[src/rtl/ologic_align_seq.sv]
// OLOGIC bring-up sequencer: waits for a stable PLL lock, pulses the SerDes reset,
// then toggles align_ol on each lane in turn before asserting phy_ready.
module ologic_align_seq #(
    parameter int unsigned NUM_LANES     = 4,
    parameter int unsigned LOCK_STABLE   = 8,
    parameter int unsigned RST_CYCLES    = 4,
    parameter int unsigned ALIGN_CYCLES  = 4,
    parameter int unsigned SETTLE_CYCLES = 2
) (
    input  logic                 gsclk_ol,
    input  logic                 rst_n,
    input  logic                 pll_lock,
    input  logic                 start,
    input  logic                 retrain,
    output logic                 serdes_rst,
    output logic                 align_ol,
    output logic [NUM_LANES-1:0] lane_en,
    output logic                 phy_ready,
    output logic                 busy,
    output logic [7:0]           relock_cnt
);

    localparam int unsigned LANE_W  = (NUM_LANES > 1) ? $clog2(NUM_LANES) : 1;
    localparam int unsigned MAX_AB  = (LOCK_STABLE > RST_CYCLES) ? LOCK_STABLE : RST_CYCLES;
    localparam int unsigned MAX_CD  = (ALIGN_CYCLES > SETTLE_CYCLES) ? ALIGN_CYCLES : SETTLE_CYCLES;
    localparam int unsigned MAX_CNT = (MAX_AB > MAX_CD) ? MAX_AB : MAX_CD;
    localparam int unsigned CNT_W   = (MAX_CNT > 1) ? $clog2(MAX_CNT) : 1;

    localparam logic [CNT_W-1:0]  LOCK_LAST   = CNT_W'(LOCK_STABLE - 1);
    localparam logic [CNT_W-1:0]  RST_LAST    = CNT_W'(RST_CYCLES - 1);
    localparam logic [CNT_W-1:0]  ALIGN_LAST  = CNT_W'(ALIGN_CYCLES - 1);
    localparam logic [CNT_W-1:0]  SETTLE_LAST = CNT_W'(SETTLE_CYCLES - 1);
    localparam logic [LANE_W-1:0] LANE_LAST   = LANE_W'(NUM_LANES - 1);

    typedef enum logic [2:0] {
        IDLE,
        LOCK_WAIT,
        SRST,
        ALIGN,
        SETTLE,
        DONE
    } state_t;

    state_t               state_q, state_d;
    logic [CNT_W-1:0]     cnt_q, cnt_d;
    logic [LANE_W-1:0]    lane_q, lane_d;
    logic [7:0]           relock_q, relock_d;
    logic                 serdes_rst_q, serdes_rst_d;
    logic                 align_ol_q, align_ol_d;
    logic [NUM_LANES-1:0] lane_en_q, lane_en_d;
    logic                 phy_ready_q, phy_ready_d;
    logic                 busy_q, busy_d;
    logic                 lock_lost;

    always_comb begin
        state_d   = state_q;
        cnt_d     = cnt_q + CNT_W'(1);
        lane_d    = lane_q;
        relock_d  = relock_q;
        lock_lost = !pll_lock && (state_q inside {SRST, ALIGN, SETTLE, DONE});

        // Lock loss outranks every other transition, including retrain in DONE.
        if (lock_lost) begin
            state_d = LOCK_WAIT;
            cnt_d   = '0;
            lane_d  = '0;
            if (relock_q != 8'hFF) begin
                relock_d = relock_q + 8'd1;
            end
        end else begin
            case (state_q)
                IDLE: begin
                    cnt_d = '0;
                    if (start) begin
                        state_d = LOCK_WAIT;
                    end
                end
                LOCK_WAIT: begin
                    if (!pll_lock) begin
                        cnt_d = '0;
                    end else if (cnt_q == LOCK_LAST) begin
                        state_d = SRST;
                        cnt_d   = '0;
                    end
                end
                SRST: begin
                    if (cnt_q == RST_LAST) begin
                        state_d = ALIGN;
                        cnt_d   = '0;
                        lane_d  = '0;
                    end
                end
                ALIGN: begin
                    if (cnt_q == ALIGN_LAST) begin
                        state_d = SETTLE;
                        cnt_d   = '0;
                    end
                end
                SETTLE: begin
                    if (cnt_q == SETTLE_LAST) begin
                        cnt_d = '0;
                        if (lane_q == LANE_LAST) begin
                            state_d = DONE;
                        end else begin
                            state_d = ALIGN;
                            lane_d  = lane_q + LANE_W'(1);
                        end
                    end
                end
                DONE: begin
                    cnt_d = '0;
                    if (retrain) begin
                        state_d = SRST;
                    end
                end
                default: begin
                    state_d = IDLE;
                    cnt_d   = '0;
                    lane_d  = '0;
                end
            endcase
        end

        // Outputs are decoded from the next state so they are valid on state entry.
        serdes_rst_d = 1'b0;
        align_ol_d   = 1'b0;
        lane_en_d    = '0;
        phy_ready_d  = 1'b0;
        busy_d       = 1'b1;
        case (state_d)
            IDLE: begin
                serdes_rst_d = 1'b1;
                busy_d       = 1'b0;
            end
            LOCK_WAIT, SRST: serdes_rst_d = 1'b1;
            ALIGN: begin
                lane_en_d[lane_d] = 1'b1;
                align_ol_d        = (state_q == ALIGN) ? !align_ol_q : 1'b1;
            end
            SETTLE: ;
            DONE: begin
                phy_ready_d = 1'b1;
                busy_d      = 1'b0;
            end
            default: begin
                serdes_rst_d = 1'b1;
                busy_d       = 1'b0;
            end
        endcase
    end

    always_ff @(posedge gsclk_ol) begin
        if (!rst_n) begin
            state_q      <= IDLE;
            cnt_q        <= '0;
            lane_q       <= '0;
            relock_q     <= '0;
            serdes_rst_q <= 1'b1;
            align_ol_q   <= 1'b0;
            lane_en_q    <= '0;
            phy_ready_q  <= 1'b0;
            busy_q       <= 1'b0;
        end else begin
            state_q      <= state_d;
            cnt_q        <= cnt_d;
            lane_q       <= lane_d;
            relock_q     <= relock_d;
            serdes_rst_q <= serdes_rst_d;
            align_ol_q   <= align_ol_d;
            lane_en_q    <= lane_en_d;
            phy_ready_q  <= phy_ready_d;
            busy_q       <= busy_d;
        end
    end

    assign serdes_rst = serdes_rst_q;
    assign align_ol   = align_ol_q;
    assign lane_en    = lane_en_q;
    assign phy_ready  = phy_ready_q;
    assign busy       = busy_q;
    assign relock_cnt = relock_q;

endmodule

[config.mk]
export PLATFORM = asap7
export DESIGN_NAME = ologic_align_seq
export DESIGN_NICKNAME = d
export VERILOG_FILES = /design/src/rtl/ologic_align_seq.sv
export SDC_FILE = /design/constraint.sdc
export NUM_CORES = 1
export LEC_CHECK = 0
export ABC_CLOCK_PERIOD_IN_PS = 670
export BUFFER_PORTS_ARGS = -buffer_cell BUFx3_ASAP7_75t_R
export CORE_ASPECT_RATIO = 1.2
export CORE_MARGIN = 2
export CORE_UTILIZATION = 26
export CORNER = TC
export DETAILED_ROUTE_END_ITERATION = 10
export SYNTH_ARGS = -nofsm -noshare
export SYNTH_HDL_FRONTEND = slang
export SYNTH_SLANG_ARGS = --single-unit
export TNS_END_PERCENT = 100
[constraint.sdc]
# times in ps, capacitances in fF
create_clock -name gsclk_ol -period 670 [get_ports gsclk_ol]
set_input_delay 100.5 -clock gsclk_ol [delete_from_list [all_inputs] [get_ports gsclk_ol]]
set_output_delay 100.5 -clock gsclk_ol [all_outputs]
set_load 2 [all_outputs]
==> qor.txt, run 1 <==
unrepaired setup endpoints after global routing - false
CTS tree - built
f_max - 3130 MHz
status - complete, no violations
type of origin of the critical path - flip-flop
RR Startpoint - state_q[1]
PD cells - 3010 mW/mm2
Placer Congestion - 0.555
hpwl dp - 270 um
largest area contributor in the netlist - DFFHQNx1
final slew viol count - 0
# Max-Cap Violations - 0
first-pass GRT wire length - 542 um
die width - 11.8 um
Hold Crit Endpoint - align_ol
Syn-to-layout area delta - 16.9%
input/output buffers - 20
Hold Path Stages - 1
Seq/Total Area, Yosys - 36.8%
CP delay by family, top - simple AND/OR/NAND/NOR gates
final WL - 346 um
crit path kind - flip-flop to flip-flop
fraction of registers with async set/reset - 0%
routed len/inst - 1.46 um
Reg clk slew, reported paths - 45 ps
worst path buffer plus inverter count - 0
Top FF cell, synth - DFFHQNx1
Hold Buf Count CTS - 0
layout net count - 175
count of final setup violators - 0
cts repair resizes - 0
Worst Tran Pin Value - 107 ps
crit end category - flip-flop
syn_area_per_cell - 0.126 um2
Via Count - 1,264
reg-to-reg setup timing slack - 351 ps
Final period util - 47.7%
Placeable Area - 70.9 um2
setup repair bufs after CTS - 0
Clock Skews - 4.90 ps
largest net degree at the start of global routing - 18
ratio of cells with drive above 1 in the final layout - 41.4%
TritonRoute pass-1 iters - 3
#FFs+latches synth - 24
critical path's largest stage delay - 101 ps
full die area - 158 um2
count leader, synth - INVx1
Critical Path RT - 710 ps
Worst slew margin - 66.7%
vias in the first global route - 1,209
starting density of the core - 26.8%
hold crit path type - flip-flop to flip-flop
FF-to-FF path depth - 6
total gr overflow - 0
hold slack final - 60.9 ps
Fin. Hold Viols - 0
clk sinks - 24
Setup WS post-layout - 351 ps
H-tree levels - 1
drt first-iter violations - 33
dominant cells by area after synthesis - DFFHQNx1 37%, INVx1 6.4%, AND3x1 5.5%
deepest clock path buffer count - 2
Syn Inst Count - 151
Vias/cell - 5.33
Static Leak - 22.0 nW
I/O pin count - 21
clock buffer count from CTS - 3
CP Cell Sequence - AND2x4, AND5x2, AO221x1, OA211x2, AND2x4, AND4x2
Worst R2R End - lane_en[1]
Yosys top cell area share - 36.8%
# rows - 34
Fin Setup TNS - 0 ps
# diodes - 0
maximum vdd drop - 0.636 mV
post-route ant nets - 0
post-synthesis cell type count - 37
slowest cell on the critical path - DFFHQNx1
pre-CTS setup slack - 347 ps
Final min period - 319 ps
arrival time worst endpoint - 360 ps
min-delay src - align_ol
Mapped Area - 19.0 um2
GRT Resource Usage Total - 2.68%
root buf cell - BUFx2
Post-synth top cells - 28 x INVx1, 24 x DFFHQNx1, 12 x AND3x1
clock insertion delay at the later pin of the skew report - 52 ps
Max FO, Critical Path - 11
most frequent CP cell - AND2x4
# DRC - 0
Die H - 13.4 um
syn nets - 156
Yosys warnings - 1
[how the worst max path moves through the flow]
stage / start / endpoint / depth (start not counted)
CTS: state_q[1] / lane_en[1] / 6
global placement: pll_lock / busy / 7
floorplan: pll_lock / busy / 6
finish: state_q[1] / lane_en[1] / 6
detailed placement: pll_lock / busy / 7
global route: state_q[1] / lane_en[1] / 6
[power by group]
group,total [mW],internal [mW],switching (mW)
clock network,0.0192,0.00532,0.0139
registers,0.0428,0.0424,0.000414
logic,0.00475,0.00238,0.00235
total,0.0667,0.0501,0.0167
[worst register-to-register path, stage delays in order (launching register included)]
cell	delay (ps)
DFFHQNx1	101
AND2x4	41
AND5x2	44
AO221x1	31
OA211x2	33
AND2x4	25
AND4x2	34
[cells by family (layout without fill, tap and decap cells)]
logic type | after synthesis | count (layout) | synth area share [%]
buf+inv | 36 | 54 | 11.7
xor+xnor | 6 | 6 | 5.22
compound gates | 22 | 22 | 12.6
simple gates | 63 | 63 | 33.7
flops | 24 | 24 | 36.8
[through the flow]
step,total power [mW],cell area [um2],util (%),instances
floorplan,0.0481,19.0,-,151
global placement,0.0495,21.9,30.9,233
detailed placement,0.0495,21.9,30.9,233
CTS,0.0673,22.2,31.3,237
global route,0.0688,22.2,31.3,237
finish,0.0667,22.2,31.3,237
[registers in the layout, indices dropped and copies added (netlist names)]
| signal | cells |
|---|---|
| relock_cnt | 8 |
| cnt_q | 3 |
| serdes_rst | 1 |
| lane_q | 2 |
| state_q | 3 |
| busy | 1 |
| lane_en | 4 |
| align_ol | 1 |
| phy_ready | 1 |
[placed cells by master, fill, tap and decap left out, drive strengths merged]
master / n
OR2: 2
AND5: 1
DFFHQN: 24
NOR2: 10
OAI21: 2
OR4: 2
AND4: 7
INV: 31
OA211: 5
AND2: 12
AO32: 3
AO221: 1
AND3: 14
BUF: 23
OA21: 7
XNOR2: 4
NAND2: 8
OR3: 4
XOR2: 2
AO21: 4
OR5: 3
[final cells by class]
cell class	instances	area, um2
Clock buffer	3	0.219
Clock inverter	1	0.0729
Fill cell	358	48.7
Inverter	30	1.40
Multi-Input combinational cell	91	9.78
Sequential cell	24	7.00
Tap cell	68	1.98
Timing Repair Buffer	20	1.75
[layer usage]
layer	part of all wire (%)	routed length, um	vias up	global-route usage [%]
M7	0	0	-	0
M6	0	0	0	0
M5	2.6	9	0	0.923
M4	6.1	21	15	1.08
M3	53	183	45	5.88
M2	38	132	673	5.03
M1	-	-	531	-
Power figures use the tool's default switching activity.
==> run 2, diff against run 1 <==
--- a/config.mk
+++ b/config.mk
@@ -5,7 +5,7 @@
 export SDC_FILE = /design/constraint.sdc
 export NUM_CORES = 1
 export LEC_CHECK = 0
-export ABC_CLOCK_PERIOD_IN_PS = 670
+export ABC_CLOCK_PERIOD_IN_PS = 300
 export BUFFER_PORTS_ARGS = -buffer_cell BUFx3_ASAP7_75t_R
 export CORE_ASPECT_RATIO = 1.2
 export CORE_MARGIN = 2
==> constraint.sdc (replaced) <==
# times in ps, capacitances in fF
create_clock -name gsclk_ol -period 300 [get_ports gsclk_ol]
set_input_delay 45 -clock gsclk_ol [delete_from_list [all_inputs] [get_ports gsclk_ol]]
set_output_delay 45 -clock gsclk_ol [all_outputs]
set_load 2 [all_outputs]
==> qor.txt, run 2 (same netlist as run 1, synthesis figures left out) <==
Via Count - 1,324 (+4.7%)
Vias/cell - 5.45 (+2.2%)
Final period util - 95.5% (+48 points)
Fin. Hold Viols - 0 (unchanged)
Fin Setup TNS - 0 ps (unchanged)
f_max - 3490 MHz (+11%)
crit end category - flip-flop
fill count - 364 (+1.7%)
Placed Area - 22.4 um2 (+2.4%)
layout net count - 181 (+3.4%)
Static Leak - 23.2 nW (+5.7%)
most frequent CP cell - AND2x4
Reg clk slew, reported paths - 41 ps (-4 ps)
post-route ant nets - 0 (unchanged)
M4 wire length - 27 um (+29%)
H-tree levels - 1 (unchanged)
Syn-to-layout area delta - 19.6%
deepest clock path buffer count - 2 (unchanged)
I/O pin count - 21 (unchanged)
GRT Resource Usage Total - 2.76% (+0.079 points)
Setup WS post-layout - 13.5 ps (-337 ps)
Placeable Area - 70.9 um2 (unchanged)
Die H - 13.4 um (unchanged)
Worst slew margin - 75.2% (+8.5 points)
commonest non-fill, non-tap cells in the layout - 28 x INVx1, 26 x BUFx3, 24 x DFFHQNx1
# DRC - 0 (unchanged)
Worst Tran Pin Value - 79.5 ps (-27.1 ps)
count of final setup violators - 0 (unchanged)
CTS tree - built
ratio of cells with drive above 1 in the final layout - 43.4% (+2.0 points)
CP delay by family, top - simple AND/OR/NAND/NOR gates
sequential share of power - 64.5% (+0.4 points)
hpwl dp - 280 um (+3.8%)
Final min period - 286 ps (-32.8 ps)
full die area - 158 um2 (unchanged)
setup repair bufs after CTS - 0 (unchanged)
Max FO, Critical Path - 6 (-5)
PD cells - 6510 mW/mm2 (+120%)
final WL - 346 um (unchanged)
combinational fraction of design power - 7.3% (+0.2 points)
starting density of the core - 26.8% (unchanged)
cts repair resizes - 0 (unchanged)
total gr overflow - 0 (unchanged)
Final Instance Area - 22.7 um2 (+2.4%)
clock insertion delay at the later pin of the skew report - 52 ps (about the same)
# Max-Cap Violations - 0 (unchanged)
type of origin of the critical path - flip-flop
TritonRoute pass-1 iters - 2 (-1)
hold crit path type - primary input to flip-flop
clock share of power - 28.2% (-0.6 points)
Placer Congestion - 0.535 (-3.5%)
commonest non-fill, non-tap cell in the layout - INVx1
Hold Buf Count CTS - 0 (unchanged)
overall power - 148 uW (+120%)
slowest cell on the critical path - DFFHQNx1
reg-to-reg setup timing slack - 14 ps (-337 ps)
M3 wire len - 174 um (-4.9%)
Critical Path RT - 340 ps (-370 ps)
crit path kind - flip-flop to flip-flop
largest net degree at the start of global routing - 18 (unchanged)
input/output buffers - 20 (unchanged)
first-pass GRT wire length - 566 um (+4.4%)
status - complete, no violations
CP Cell Sequence - AND2x4, AND5x2, AO221x1, OA211x2, AND2x4, AND4x2
die width - 11.8 um (unchanged)
Net Sw Power - 36.2 uW (+120%)
routed len/inst - 1.42 um (-2.5%)
critical path's largest stage delay - 81 ps (-20 ps)
clock buffer count from CTS - 3 (unchanged)
Clock Skews - 6.42 ps (+1.52 ps)
pre-CTS setup slack - 16.8 ps (-330 ps)
worst path buffer plus inverter count - 0 (unchanged)
final slew viol count - 0 (unchanged)
# rows - 34 (unchanged)
arrival time worst endpoint - 326 ps (-33 ps)
drt first-iter violations - 36 (+9.1%)
clk sinks - 24 (unchanged)
root buf cell - BUFx2
WL M2 - 132 um (unchanged)
Sw Ratio - 24.4% (-0.51 points)
unrepaired setup endpoints after global routing - false
maximum vdd drop - 1.60 mV (+150%)
# diodes - 0 (unchanged)
total internal power - 112 uW (+120%)
flip-flop count of the largest register after layout - 8 (unchanged)
vias in the first global route - 1,241 (+2.6%)
## run 2: power groups by stage
stage	Combinational [mW]	Sequential [mW]	Clock (mW)
after global placement	0.0108	0.0999	0
after global routing	0.0113	0.0955	0.0459
after floorplan	0.00777	0.0997	0
after detailed placement	0.0108	0.0999	0
final	0.0108	0.0955	0.0417
after CTS	0.0109	0.0955	0.0436
## run 2: final cells by class
cell class | instances | area [um2] | share of cell area (%)
clock buffer | 3 | 0.219 | 0.962
sequential | 24 | 7.00 | 30.8
inverter | 30 | 1.40 | 6.16
timing repair buffer | 26 | 2.27 | 10.0
multi-input combinational | 91 | 9.78 | 43.0
clock inverter | 1 | 0.0729 | 0.321
tap | 68 | 1.98 | 8.72
## run 2: metrics by stage
stage          hold slack [ps]  std cells  util, %
2_1_floorplan             46.9        151        -
3_3_place_gp              63.7        239     31.7
3_5_place_dp              64.3        239     31.7
4_1_cts                   7.40        243     32.1
5_1_grt                   6.20        243     32.1
6_report                  10.1        243     32.1
## run 2: path summary, 6_finish.rpt
kind              start         end  cells past startpoint
min reg2reg    align_ol    align_ol                      1
max reg2reg  state_q[1]  lane_en[1]                      6
min            pll_lock    cnt_q[0]                      2
max          state_q[1]  lane_en[1]                      6
## run 2: worst reg2reg max path: stages (launching register included)
cell	delay, ps
DFFHQNx1	81
AND2x4	34
AND5x2	44
AO221x1	29
OA211x2	31
AND2x4	24
AND4x2	34
## run 2: per-layer routing
| layer | track usage (%) | share of wire [%] |
|---|---|---|
| M7 | 0 | 0 |
| M6 | 0 | 0 |
| M5 | 1.05 | 3.5 |
| M4 | 1.11 | 7.8 |
| M3 | 5.71 | 50 |
| M2 | 5.50 | 38 |
==> run 3, diff against run 2 <==
--- a/config.mk
+++ b/config.mk
@@ -5,7 +5,7 @@
 export SDC_FILE = /design/constraint.sdc
 export NUM_CORES = 1
 export LEC_CHECK = 0
-export ABC_CLOCK_PERIOD_IN_PS = 300
+export ABC_CLOCK_PERIOD_IN_PS = 277
 export BUFFER_PORTS_ARGS = -buffer_cell BUFx3_ASAP7_75t_R
 export CORE_ASPECT_RATIO = 1.2
 export CORE_MARGIN = 2
==> constraint.sdc (replaced) <==
# times in ps, capacitances in fF
create_clock -name gsclk_ol -period 277 [get_ports gsclk_ol]
set_input_delay 41.55 -clock gsclk_ol [delete_from_list [all_inputs] [get_ports gsclk_ol]]
set_output_delay 41.55 -clock gsclk_ol [all_outputs]
set_load 2 [all_outputs]
==> qor.txt, run 3 (same netlist as run 1, synthesis figures left out) <==
Die H - 13.4 um (unchanged)
slowest cell on the critical path - DFFHQNx2
hold slack final - 5.96 ps (-4.19 ps)
critical path's largest stage delay - 80 ps (about the same)
Hold Buf Count CTS - 0 (unchanged)
# diodes - 0 (unchanged)
arrival time worst endpoint - 315 ps (-11 ps)
maximum vdd drop - 1.73 mV (+8.2%)
crit path kind - flip-flop to flip-flop
Placer Congestion - 0.520 (-2.8%)
Fin Setup TNS - 0 ps (unchanged)
Worst Tran Pin Value - 62.1 ps (-17.4 ps)
Worst slew margin - 80.6% (+5.4 points)
# rows - 34 (unchanged)
RR Startpoint - state_q[1]
count of final setup violators - 0 (unchanged)
DP Cell Count - 251 (+5.0%)
TritonRoute pass-1 iters - 3 (+1)
root buf cell - BUFx2
input/output buffers - 20 (unchanged)
PD cells - 6770 mW/mm2 (+3.9%)
CP delay by family, top - simple AND/OR/NAND/NOR gates
starting density of the core - 26.8% (unchanged)
Fin. Hold Viols - 0 (unchanged)
non-filler instance count after layout - 256 (+5.3%)
Placeable Area - 70.9 um2 (unchanged)
Final period util - 98.5% (+3.0 points)
reg-to-reg setup timing slack - 4 ps (-9 ps)
deepest clock path buffer count - 2 (unchanged)
full die area - 158 um2 (unchanged)
CTS tree - built
drt first-iter violations - 22 (-39%)
clk sinks - 24 (unchanged)
GRT Resource Usage Total - 2.78% (+0.022 points)
Vias/cell - 5.48 (+0.66%)
layout net count - 194 (+7.2%)
most frequent CP cell - AND2x4
Final Core Density - 33.9% (+1.9 points)
Via Count - 1,404 (+6.0%)
f_max - 3670 MHz (+5.0%)
Reg clk slew, reported paths - 43 ps (about the same)
commonest non-fill, non-tap cells in the layout - 36 x BUFx3, 28 x INVx1, 23 x DFFHQNx1
H-tree levels - 1 (unchanged)
Final min period - 273 ps (-13.6 ps)
status - complete, no violations
total gr overflow - 0 (unchanged)
final slew viol count - 0 (unchanged)
overall power - 163 uW (+10%)
clock buffer count from CTS - 3 (unchanged)
die width - 11.8 um (unchanged)
final WL - 355 um (+2.6%)
routed len/inst - 1.39 um (-2.6%)
ratio of cells with drive above 1 in the final layout - 47.9% (+4.4 points)
Placed Area - 23.6 um2 (+5.2%)
CP Cell Sequence - AND2x4, AND5x2, AO221x1, OA211x2, AND2x4, AND4x2
Static Leak - 26.1 nW (+13%)
crit end category - flip-flop
hold crit path type - primary input to flip-flop
Setup WS post-layout - 4.17 ps (-9.36 ps)
min-delay src - pll_lock
first-pass GRT wire length - 562 um (-0.71%)
Final Instance Area - 24.1 um2 (+5.8%)
Critical Path RT - 319 ps (-21 ps)
post-route ant nets - 0 (unchanged)
worst path buffer plus inverter count - 0 (unchanged)
crit path from - state_q[1]
type of origin of the critical path - flip-flop
largest net degree at the start of global routing - 18 (unchanged)
I/O pin count - 21 (unchanged)
vias in the first global route - 1,248 (+0.56%)
Syn-to-layout area delta - 26.6%
Clock Skews - 4.49 ps (-1.93 ps)
clock insertion delay at the later pin of the skew report - 50 ps (-2 ps)
pre-CTS setup slack - -8.36 ps (-25.1 ps)
flip-flop count of the largest register after layout - 8 (unchanged)
# Max-Cap Violations - 0 (unchanged)
# DRC - 0 (unchanged)
unrepaired setup endpoints after global routing - true
hpwl dp - 282 um (+0.68%)
Max FO, Critical Path - 6 (unchanged)
commonest non-fill, non-tap cell in the layout - BUFx3
run 3: cell types whose count changed in the layout (fill, tap and decap cells not counted), sizes merged:
cell | before | now
BUF | 29 | 42
run 3: final cells by class:
type,instances,area [um2]
fill,356,46.8
multi-input combinational,91,9.78
sequential,24,7.01
timing repair buffer,39,3.59
tap,68,1.98
inverter,30,1.40
clock buffer,3,0.219
clock inverter,1,0.0729
run 3: timing repair:
action	4_1_cts	5_1_grt
setup buffers	1	0
resized for setup	1	0
pin swaps	0	4
endpoints found under the hold margin	0	0
endpoints found under the setup margin	1	3
run 3: power breakdown:
group | leakage [nW] | internal [mW] | switching, mW
logic | 20.6 | 0.00786 | 0.00646
clock network | 0.281 | 0.0128 | 0.0324
registers | 5.31 | 0.102 | 0.000733
run 3: metal layers:
metal	wire (um)	part of all wire, %	GRT usage [%]
M7	0	0	0
M6	0	0	0
M5	13	3.7	1.10
M4	32	9.0	1.26
M3	170	48	5.48
M2	138	39	5.71
run 3: worst paths after layout:
| check | depth (start not counted) | end |
|---|---|---|
| worst max-delay path | 6 | lane_en[1] |
| worst min-delay path | 2 | cnt_q[0] |
| worst max register to register | 6 | lane_en[1] |
| worst min register to register | 1 | align_ol |
run 3: worst register-to-register path, stage delays in order, from the launching register on:
cell,delay (ps)
DFFHQNx2,80
AND2x4,27
AND5x2,41
AO221x1,29
OA211x2,31
AND2x4,24
AND4x2,34
